--- config.mk ---
export PLATFORM = ihp-sg13g2
export DESIGN_NAME = sram32k_arbiter_flat
export DESIGN_NICKNAME = d
export VERILOG_FILES = /design/src/rtl/sram32k_arbiter_if.sv /design/src/rtl/sram32k_arbiter.sv /design/src/flat_wrapper.sv
export SDC_FILE = /design/constraint.sdc
export NUM_CORES = 1
export LEC_CHECK = 0
export ABC_AREA = 1
export BUFFER_PORTS_ARGS = -buffer_cell sg13g2_buf_1
export CORE_AREA = 18 18 121 124
export CTS_BUF_LIST = sg13g2_buf_16
export CTS_CLUSTER_SIZE = 5
export DETAILED_ROUTE_END_ITERATION = 10
export DIE_AREA = 0 0 139 142
export GPL_TIMING_DRIVEN = 0
export MAX_ROUTING_LAYER = Metal4
export PLACE_DENSITY_LB_ADDON = 0.3
export SETUP_SLACK_MARGIN = 0.3
export SLEW_MARGIN = 10
export SYNTH_ARGS = -nofsm -noshare
export SYNTH_HDL_FRONTEND = slang
export SYNTH_SLANG_ARGS = --single-unit
--- constraint.sdc ---
create_clock -name clk -period 1.1 [get_ports clk]
set_input_delay 0.055 -clock clk [delete_from_list [all_inputs] [get_ports clk]]
set_output_delay 0.055 -clock clk [all_outputs]
set_load 0.02 [all_outputs]
--- src/rtl/sram32k_arbiter_if.sv ---
// Bus bundle between the two requesters, the arbiter and the 32K x 8 macro.
// The arbiter uses the slave view; requesters and the macro model use master.
interface sram32k_arbiter_if #(
    parameter int ADDR_W = 15,
    parameter int DATA_W = 8
);
    logic              req0;
    logic              we0;
    logic [ADDR_W-1:0] addr0;
    logic [DATA_W-1:0] wdata0;
    logic              ack0;
    logic [DATA_W-1:0] rdata0;

    logic              req1;
    logic              we1;
    logic [ADDR_W-1:0] addr1;
    logic [DATA_W-1:0] wdata1;
    logic              ack1;
    logic [DATA_W-1:0] rdata1;

    logic              ram_ce;
    logic              ram_oce;
    logic              ram_wre;
    logic [ADDR_W-1:0] ram_ad;
    logic [DATA_W-1:0] ram_din;
    logic [DATA_W-1:0] ram_dout;

    logic              busy;
    logic              grant;

    modport slave (
        input  req0, we0, addr0, wdata0,
        input  req1, we1, addr1, wdata1,
        input  ram_dout,
        output ack0, rdata0, ack1, rdata1,
        output ram_ce, ram_oce, ram_wre, ram_ad, ram_din,
        output busy, grant
    );

    modport master (
        output req0, we0, addr0, wdata0,
        output req1, we1, addr1, wdata1,
        output ram_dout,
        input  ack0, rdata0, ack1, rdata1,
        input  ram_ce, ram_oce, ram_wre, ram_ad, ram_din,
        input  busy, grant
    );
endinterface

--- src/rtl/sram32k_arbiter.sv ---
// Round-robin two-port arbiter and sequencer for the 32K x 8 block-RAM macro.
// One transaction at a time: IDLE -> ISSUE -> (WAIT x READ_LAT) -> ACK.
module sram32k_arbiter #(
    parameter int ADDR_W   = 15,
    parameter int DATA_W   = 8,
    parameter int READ_LAT = 1
) (
    input  logic clk,
    input  logic reset_n,
    sram32k_arbiter_if.slave bus
);
    localparam int CNT_W = 2;

    typedef enum logic [1:0] {IDLE, ISSUE, WAIT, ACK} state_t;

    state_t             state;
    state_t             state_nx;
    logic               ptr;
    logic               lat_we;
    logic [CNT_W-1:0]   cnt;
    logic               go;
    logic               sel;

    if (READ_LAT < 1 || READ_LAT > 3) begin : g_bad_lat
        $error("READ_LAT must be 1..3");
    end

    assign bus.ram_oce = 1'b1;

    // Next state and grant choice; requests are only looked at in IDLE.
    always_comb begin
        state_nx = state;
        go       = 1'b0;
        sel      = (bus.req0 && bus.req1) ? ptr : bus.req1;
        unique case (state)
            IDLE: begin
                if (bus.req0 || bus.req1) begin
                    go       = 1'b1;
                    state_nx = ISSUE;
                end
            end
            ISSUE: state_nx = lat_we ? ACK : WAIT;
            WAIT: begin
                if (cnt == CNT_W'(1)) state_nx = ACK;
            end
            ACK: state_nx = IDLE;
            default: state_nx = IDLE;
        endcase
    end

    // State register.
    always_ff @(posedge clk or negedge reset_n) begin
        if (!reset_n) state <= IDLE;
        else          state <= state_nx;
    end

    // Registered macro drive, read capture, acks and the priority pointer.
    // ram_ad/ram_din double as the latched address and write data: they are
    // loaded on the grant and simply hold until the next grant.
    always_ff @(posedge clk or negedge reset_n) begin
        if (!reset_n) begin
            bus.ack0    <= 1'b0;
            bus.ack1    <= 1'b0;
            bus.rdata0  <= '0;
            bus.rdata1  <= '0;
            bus.ram_ce  <= 1'b0;
            bus.ram_wre <= 1'b0;
            bus.ram_ad  <= '0;
            bus.ram_din <= '0;
            bus.busy    <= 1'b0;
            bus.grant   <= 1'b0;
            ptr         <= 1'b0;
            lat_we      <= 1'b0;
            cnt         <= '0;
        end else begin
            bus.ram_ce  <= 1'b0;
            bus.ram_wre <= 1'b0;
            bus.ack0    <= 1'b0;
            bus.ack1    <= 1'b0;
            bus.busy    <= (state_nx != IDLE);
            if (go) begin
                bus.grant   <= sel;
                lat_we      <= sel ? bus.we1 : bus.we0;
                bus.ram_ce  <= 1'b1;
                bus.ram_wre <= sel ? bus.we1 : bus.we0;
                bus.ram_ad  <= sel ? bus.addr1 : bus.addr0;
                bus.ram_din <= sel ? bus.wdata1 : bus.wdata0;
            end
            if (state == ISSUE && !lat_we) cnt <= CNT_W'(READ_LAT);
            if (state == WAIT) begin
                cnt <= cnt - 1'b1;
                if (cnt == CNT_W'(1)) begin
                    if (bus.grant) bus.rdata1 <= bus.ram_dout;
                    else           bus.rdata0 <= bus.ram_dout;
                end
            end
            if (state != ACK && state_nx == ACK) begin
                bus.ack0 <= ~bus.grant;
                bus.ack1 <= bus.grant;
            end
            if (state == ACK) ptr <= ~bus.grant;
        end
    end
endmodule

--- src/flat_wrapper.sv ---
// flat-port wrapper written by rule: the top's interface ports become plain ports
module sram32k_arbiter_flat 
#(
    parameter int ADDR_W   = 15,
    parameter int DATA_W   = 8,
    parameter int READ_LAT = 1
)
  (clk, reset_n, bus_req0, bus_we0, bus_addr0, bus_wdata0, bus_req1, bus_we1, bus_addr1, bus_wdata1, bus_ram_dout, bus_ack0, bus_rdata0, bus_ack1, bus_rdata1, bus_ram_ce, bus_ram_oce, bus_ram_wre, bus_ram_ad, bus_ram_din, bus_busy, bus_grant);
  sram32k_arbiter_if #(.ADDR_W(ADDR_W), .DATA_W(DATA_W)) bus_i ();
  input  logic clk;
  input  logic reset_n;
  input wire logic [$bits(bus_i.req0)-1:0] bus_req0;
  input wire logic [$bits(bus_i.we0)-1:0] bus_we0;
  input wire logic [$bits(bus_i.addr0)-1:0] bus_addr0;
  input wire logic [$bits(bus_i.wdata0)-1:0] bus_wdata0;
  input wire logic [$bits(bus_i.req1)-1:0] bus_req1;
  input wire logic [$bits(bus_i.we1)-1:0] bus_we1;
  input wire logic [$bits(bus_i.addr1)-1:0] bus_addr1;
  input wire logic [$bits(bus_i.wdata1)-1:0] bus_wdata1;
  input wire logic [$bits(bus_i.ram_dout)-1:0] bus_ram_dout;
  output wire logic [$bits(bus_i.ack0)-1:0] bus_ack0;
  output wire logic [$bits(bus_i.rdata0)-1:0] bus_rdata0;
  output wire logic [$bits(bus_i.ack1)-1:0] bus_ack1;
  output wire logic [$bits(bus_i.rdata1)-1:0] bus_rdata1;
  output wire logic [$bits(bus_i.ram_ce)-1:0] bus_ram_ce;
  output wire logic [$bits(bus_i.ram_oce)-1:0] bus_ram_oce;
  output wire logic [$bits(bus_i.ram_wre)-1:0] bus_ram_wre;
  output wire logic [$bits(bus_i.ram_ad)-1:0] bus_ram_ad;
  output wire logic [$bits(bus_i.ram_din)-1:0] bus_ram_din;
  output wire logic [$bits(bus_i.busy)-1:0] bus_busy;
  output wire logic [$bits(bus_i.grant)-1:0] bus_grant;
  assign bus_i.req0 = bus_req0;
  assign bus_i.we0 = bus_we0;
  assign bus_i.addr0 = bus_addr0;
  assign bus_i.wdata0 = bus_wdata0;
  assign bus_i.req1 = bus_req1;
  assign bus_i.we1 = bus_we1;
  assign bus_i.addr1 = bus_addr1;
  assign bus_i.wdata1 = bus_wdata1;
  assign bus_i.ram_dout = bus_ram_dout;
  assign bus_ack0 = bus_i.ack0;
  assign bus_rdata0 = bus_i.rdata0;
  assign bus_ack1 = bus_i.ack1;
  assign bus_rdata1 = bus_i.rdata1;
  assign bus_ram_ce = bus_i.ram_ce;
  assign bus_ram_oce = bus_i.ram_oce;
  assign bus_ram_wre = bus_i.ram_wre;
  assign bus_ram_ad = bus_i.ram_ad;
  assign bus_ram_din = bus_i.ram_din;
  assign bus_busy = bus_i.busy;
  assign bus_grant = bus_i.grant;
  sram32k_arbiter #(.ADDR_W(ADDR_W), .DATA_W(DATA_W), .READ_LAT(READ_LAT)) u_core (.clk(clk), .reset_n(reset_n), .bus(bus_i));
endmodule
==> reports/results.txt, run 1 <==
Run status = finished, final reports clean
Flops & latches, synth = 51
Rel. slew slack = 90.7%
Clock group share of total power = 18.3%
Post-route ant nets = 0
Clock Latency Late Sink = 0.16 ns
Final Hold Vio Count = 0
Worst Max-Slew Pin Slew = 0.233 ns
Data arrival time of the critical path = 0.93 ns
Critical Path RT = 1.12 ns
Vias in the first global route = 2449
Drt wl/cell = 23.0 um
P_int = 6.80 mW
Clk sinks = 51
Switching Power = 2.73 mW
Reg power frac = 43.4%
Top_reg_cell synth = dfrbpq_1
Tap cell count = 0
Synthesized area = 4640 um2
Final net count = 534
Register area share after synthesis = 53.9%
DIE HEIGHT = 142 um
Final Cycle Share = 82.4%
Worst clock skew = 0.00379 ns
Num CTS Buffers = 9
Maximum capacitance violations = 0
Residual DRC = 0
CP Max Fanout = 8
Synthesized area per cell = 14.8 um2
Hold crit path type = in2reg
Fin crit period = 0.906 ns
Die X-Extent = 139 um
CTS tree = built
Synth top cells by count = 95 x nand2_1, 63 x inv_1, 51 x dfrbpq_1
Post-synth top area share = 53.9%
Max-slew violation count = 0
Synth area leader = dfrbpq_1
Hold path cells = 3
Cell count after synthesis = 314
Gr ovfl total = 0
Most numerous cell in the Yosys netlist = nand2_1
Synth unique cells = 17
Synth warn = 1
Global-route wire length before repair = 16500 um
Core area = 10500 um2
FP Rows = 27
Routed vias = 2391
RSZ-0062 raised after global routing = true
Initial Utilization = 44.2%
Fill cells = 508
Critical path class = reg2reg
Initial DRC count = 133
Die area = 19700 um2
CTS H-tree lvls = 3
Switching share of total power = 28.6%
Final instance area = 6900 um2
CP endpoint kind = flip-flop
Final worst setup slack = 0.194 ns
Share of cells above drive strength 1 = 21.2%
Pin count of the biggest net entering global routing = 9
Max-fanout violation count = 0
Place WS = -0.216 ns
R2r worst-path depth = 7
Initial antenna violation count = 0
Endpoints failing setup = 0
Hpwl dp = 7960 um
PortBufs = 103
Routed WL = 11000 um
Layout area overhead = 48.9%
Clock-pin slew on the worst setup and hold paths = 0.02 ns
Syn Nets = 374
Pre-antenna DRT Iters = 6
Clock Tree Buf Depth = 2
CTS Root Cell = buf_16
CP Launch Type = flip-flop
Power per cell area = 1380 nW/um2
FMAX = 1100 MHz
IO Pins = 106
LEAKAGE = 288 nW
Diode count = 0
Total track usage = 10.6%
Worst vdd ir = 12.2 mV
Comb pwr share = 38.3%
DR vias/cell = 5.01
Placed inst area = 5540 um2
Top post-synthesis cells by area = dfrbpq_1 54%, nand2_1 15%, nand3_1 9.6%, inv_1 7.4%, buf_8 5.1%
Placer Congestion = 0.690
## through the flow
stage / total power, mW / cells / hold slack [ns] / util, % / TNS [ns]
after floorplan: 5.66 / 314 / 0.152 / - / 0
after global placement: 6.46 / 417 / 0.239 / 51.3 / -21.37
after global routing: 10.0 / 477 / 0.0729 / 65.9 / 0
final: 9.53 / 477 / 0.0830 / 65.9 / 0
after CTS: 9.18 / 473 / 0.0649 / 63.7 / 0
after detailed placement: 6.58 / 438 / 0.245 / 52.8 / -2.61
## repair_timing
item | CTS | global route
gates resized for setup | 81 | 33
endpoints found under the setup margin | 44 | 48
setup buffers | 21 | 4
pin swaps | 25 | 20
hold buffers | 0 | 0
## cells by family after synthesis
| family | Yosys count | synth area share (%) |
|---|---|---|
| flip-flops | 51 | 53.9 |
| buffers and inverters | 80 | 13.9 |
| AO/OA/AOI/OAI | 20 | 3.91 |
| AND/OR/NAND/NOR | 161 | 27.8 |
| other | 1 | 0.157 |
| XOR/XNOR | 1 | 0.313 |
## power groups by stage
stage / Clock, mW / Combinational [mW] / Sequential, mW
after floorplan: 0 / 1.17 / 4.50
after global placement: 0 / 2.39 / 4.07
after detailed placement: 0 / 2.50 / 4.08
after CTS: 1.76 / 3.32 / 4.11
after global routing: 1.83 / 3.96 / 4.21
final: 1.74 / 3.65 / 4.13
## placed cells by master (no fill, tap or decap), drive strengths merged
cell type / Yosys / final
a21oi: 2 / 2
buf: 15 / 173
dfrbpq: 51 / 51
inv: 65 / 70
nand2: 101 / 101
nand2b: 1 / 1
nand3: 49 / 49
nor2: 9 / 9
nor2b: 1 / 1
o21ai: 18 / 18
tiehi: 1 / 1
xnor2: 1 / 1
## path summary, 6_finish.rpt
kind / startpoint / to / slack [ns]
max in group asynchronous: reset_n / u_core.bus.ram_ad[4] / 0.46
min in group asynchronous: reset_n / u_core.bus.rdata1[7] / 0.23
max reg2reg: u_core.state[0] / u_core.bus.rdata0[3] / 0.19
min: bus_ram_dout[1] / u_core.bus.rdata0[1] / 0.08
max: u_core.state[0] / u_core.bus.rdata0[3] / 0.19
min reg2reg: u_core.bus.ram_ad[6] / u_core.bus.ram_ad[6] / 0.28
## final cells by class
cell class / count / area [um2] / area share (%)
buffer: 15 / 339 / 4.91
clock buffer: 9 / 408 / 5.91
clock inverter: 5 / 27.2 / 0.394
inverter: 65 / 406 / 5.89
multi-input combinational: 182 / 1630 / 23.6
sequential: 51 / 2510 / 36.3
tie: 1 / 7.26 / 0.105
timing repair buffer: 149 / 1580 / 22.9
## flip-flops by register name, summed over array words and instances, names as in the netlist, 2 cells and up
| register | cells |
|---|---|
| u_core.bus.ram_ad | 15 |
| u_core.bus.ram_din | 8 |
| u_core.bus.rdata0 | 8 |
| u_core.bus.rdata1 | 8 |
| u_core.cnt | 2 |
| u_core.state | 2 |
## critical path, cell delays in order, from the launching register on
cell and delay [ns]:
dfrbpq_2 0.19, inv_4 0.04, nand2_2 0.06, nor2_2 0.11, nand2_2 0.09, buf_8 0.10, buf_16 0.07, o21ai_1 0.10
## layer usage
layer	wire length [um]	global-route usage [%]
Metal5	0	-
Metal4	180	0
Metal3	4400	11.1
Metal2	6400	20.4
Power figures use the tool's default switching activity.
==> run 2, diff against run 1 <==
ABC_AREA = 0   (was 1)
CORE_AREA = 18 18 119 122   (was 18 18 121 124)
DIE_AREA = 0 0 137 140   (was 0 0 139 142)
clock period = 0.8 ns   (was 1.1 ns; I/O delays follow)
==> reports/results.txt, run 2 <==
Gr ovfl total = 0
Fin util = 75.0%
Worst Max-Slew Pin Slew = 0.207 ns
Total track usage = 11.8%
Hold crit path type = in2reg
Clock-pin slew on the worst setup and hold paths = 0.02 ns
Data arrival time of the critical path = 1.01 ns
Final net count = 492
Initial antenna violation count = 0
Fin crit period = 0.988 ns
Flops & latches, synth = 51
Routed vias = 2573
Max-fanout violation count = 0
Post-synthesis xor/xnor area fraction = 0%
PortBufs = 103
Drt wl/cell = 28.4 um
Synth unique cells = 21
Diode count = 0
Residual DRC = 0
FMAX = 1010 MHz
Post-cts hold buffer count = 0
Worst vdd ir = 23.1 mV
Maximum capacitance violations = 0
Synth area leader = dfrbpq_1
Simple-gate share of the synthesized area = 10.2%
Syn Nets = 310
Post-route ant nets = 0
Endpoints failing setup = 48
Run status = complete, but fails checks
LEAKAGE = 259 nW
Violated checks = negative setup slack
Cell count after synthesis = 250
Worst clock skew = 0.00446 ns
Synth top cells by count = 51 x dfrbpq_1, 30 x inv_1, 27 x o21ai_1
Hpwl dp = 8560 um
Pre-antenna DRT Iters = 4
Die X-Extent = 137 um
FP Rows = 27
Synthesized area = 4500 um2
Register-to-Register Setup Slack = -0.19 ns
IO Pins = 106
Tap cell count = 0
Global-route wire length before repair = 17900 um
Synthesized area per cell = 18.0 um2
Initial DRC count = 192
Final Cycle Share = 124%
Largest register by flop count = u_core.bus.ram_ad
Initial Utilization = 43.9%
RSZ-0062 raised after global routing = true
Power per cell area = 1990 nW/um2
Synth warn = 1
Num CTS Buffers = 9
CP Launch Type = flip-flop
Placed inst area = 5620 um2
Final Hold Vio Count = 0
Register area share after synthesis = 55.5%
Placer Congestion = 0.672
Hold path cells = 3
Most common cell after layout, fill and taps aside = buf_1
Place WS = -0.512 ns
Pin count of the biggest net entering global routing = 9
CP Max Fanout = 4
Post-synth top area share = 55.5%
Fill cells = 378
Routed WL = 12400 um
Largest family of logic cells by synthesized area = compound AO/OA/AOI/OAI gates
Clock Latency Late Sink = 0.16 ns
Final worst setup slack = -0.188 ns
Rel. slew slack = 91.7%
CTS Root Cell = buf_16
Critical path class = reg2reg
Top_reg_cell synth = dfrbpq_1
Max reg flops = 15
Vias in the first global route = 2602
Die area = 19200 um2
Worst r2r dst = u_core.lat_we
Most numerous cell in the Yosys netlist = dfrbpq_1
Core area = 10200 um2
Worst R2R Start = u_core.state[0]
Top post-synthesis cells by area = dfrbpq_1 56%, a221oi_1 8.1%, mux2_1 6.5%, a22oi_1 6.0%, o21ai_1 5.4%
Critical Path RT = 0.83 ns
DR vias/cell = 5.89
Final instance area = 7680 um2
Share of cells above drive strength 1 = 36.6%
Compound-Gate Fraction of Synth Area = 20.1%
CP endpoint kind = flip-flop
CTS H-tree lvls = 3
Max-slew violation count = 0
Commonest cells after routing, fill and taps aside = 98 x buf_1, 54 x buf_8, 43 x dfrbpq_2
Clk sinks = 51
Hold_sp = bus_addr0[6]
Hold EP = u_core.bus.ram_ad[6]
Clock Tree Buf Depth = 2
CTS tree = built
Layout area overhead = 70.7%
Post-synthesis mux area share = 6.45%
DIE HEIGHT = 140 um
R2r worst-path depth = 7
-- run 2: cells by family after synthesis --
logic type      Yosys count
buf+inv                  52
mux                      16
compound gates           80
flops                    51
other cells               1
simple gates             50
-- run 2: where the power goes --
| group | switching, mW | internal [mW] |
|---|---|---|
| clock network | 0.755 | 1.66 |
| logic | 2.50 | 4.36 |
| registers | 0.670 | 5.35 |
| total | 3.93 | 11.4 |
-- run 2: how the worst max path moves through the flow --
| stage | start | to | cells after the start |
|---|---|---|---|
| floorplan | u_core.state[0] | u_core.bus.rdata0[0] | 3 |
| global placement | reset_n | u_core.bus.rdata0[1] | 1 |
| detailed placement | u_core.state[0] | u_core.bus.rdata0[4] | 4 |
| CTS | u_core.state[0] | u_core.bus.rdata0[4] | 5 |
| global route | u_core.state[0] | u_core.bus.rdata1[0] | 7 |
| finish | u_core.state[0] | u_core.lat_we | 7 |
-- run 2: critical path, cell delays in order (launching register included) --
cell      delay, ns
dfrbpq_2       0.18
buf_8          0.07
or2_2          0.13
buf_8          0.09
buf_1          0.09
buf_8          0.08
a221oi_1       0.11
a22oi_1        0.09
-- run 2: layout make-up --
class	count	area [um2]	share of cell area [%]
buffer	22	426	5.55
clock buffer	9	408	5.31
clock inverter	7	38.1	0.496
inverter	30	169	2.20
multi-input combinational	146	1690	22.0
sequential	51	2580	33.5
tie	1	7.26	0.0945
timing repair buffer	171	2370	30.8
-- run 2: repair_timing --
action                     4_1_cts  5_1_grt
setup buffers                   24       14
pin swaps                       15       15
setup endpoints to repair      120      124
resized for setup              143       66
-- run 2: layer usage --
layer	part of all wire [%]	wire (um)	up-vias	global-route usage, %
Metal5	0	0	-	-
Metal4	3.3	404	0	0
Metal3	44	5490	93	13.1
Metal2	53	6530	1176	21.7
Metal1	-	-	1304	-
-- run 2: per-stage QoR --
stage                     instances  power, mW  hold WS [ns]  TNS [ns]
after floorplan                 250       8.00         0.137     -1.83
after global placement          353       9.09         0.214    -40.69
after detailed placement        383       9.29         0.217    -15.23
after CTS                       423       13.8        0.0384     -4.79
after global routing            437       15.9        0.0476     -7.97
final                           437       15.3        0.0516     -5.78
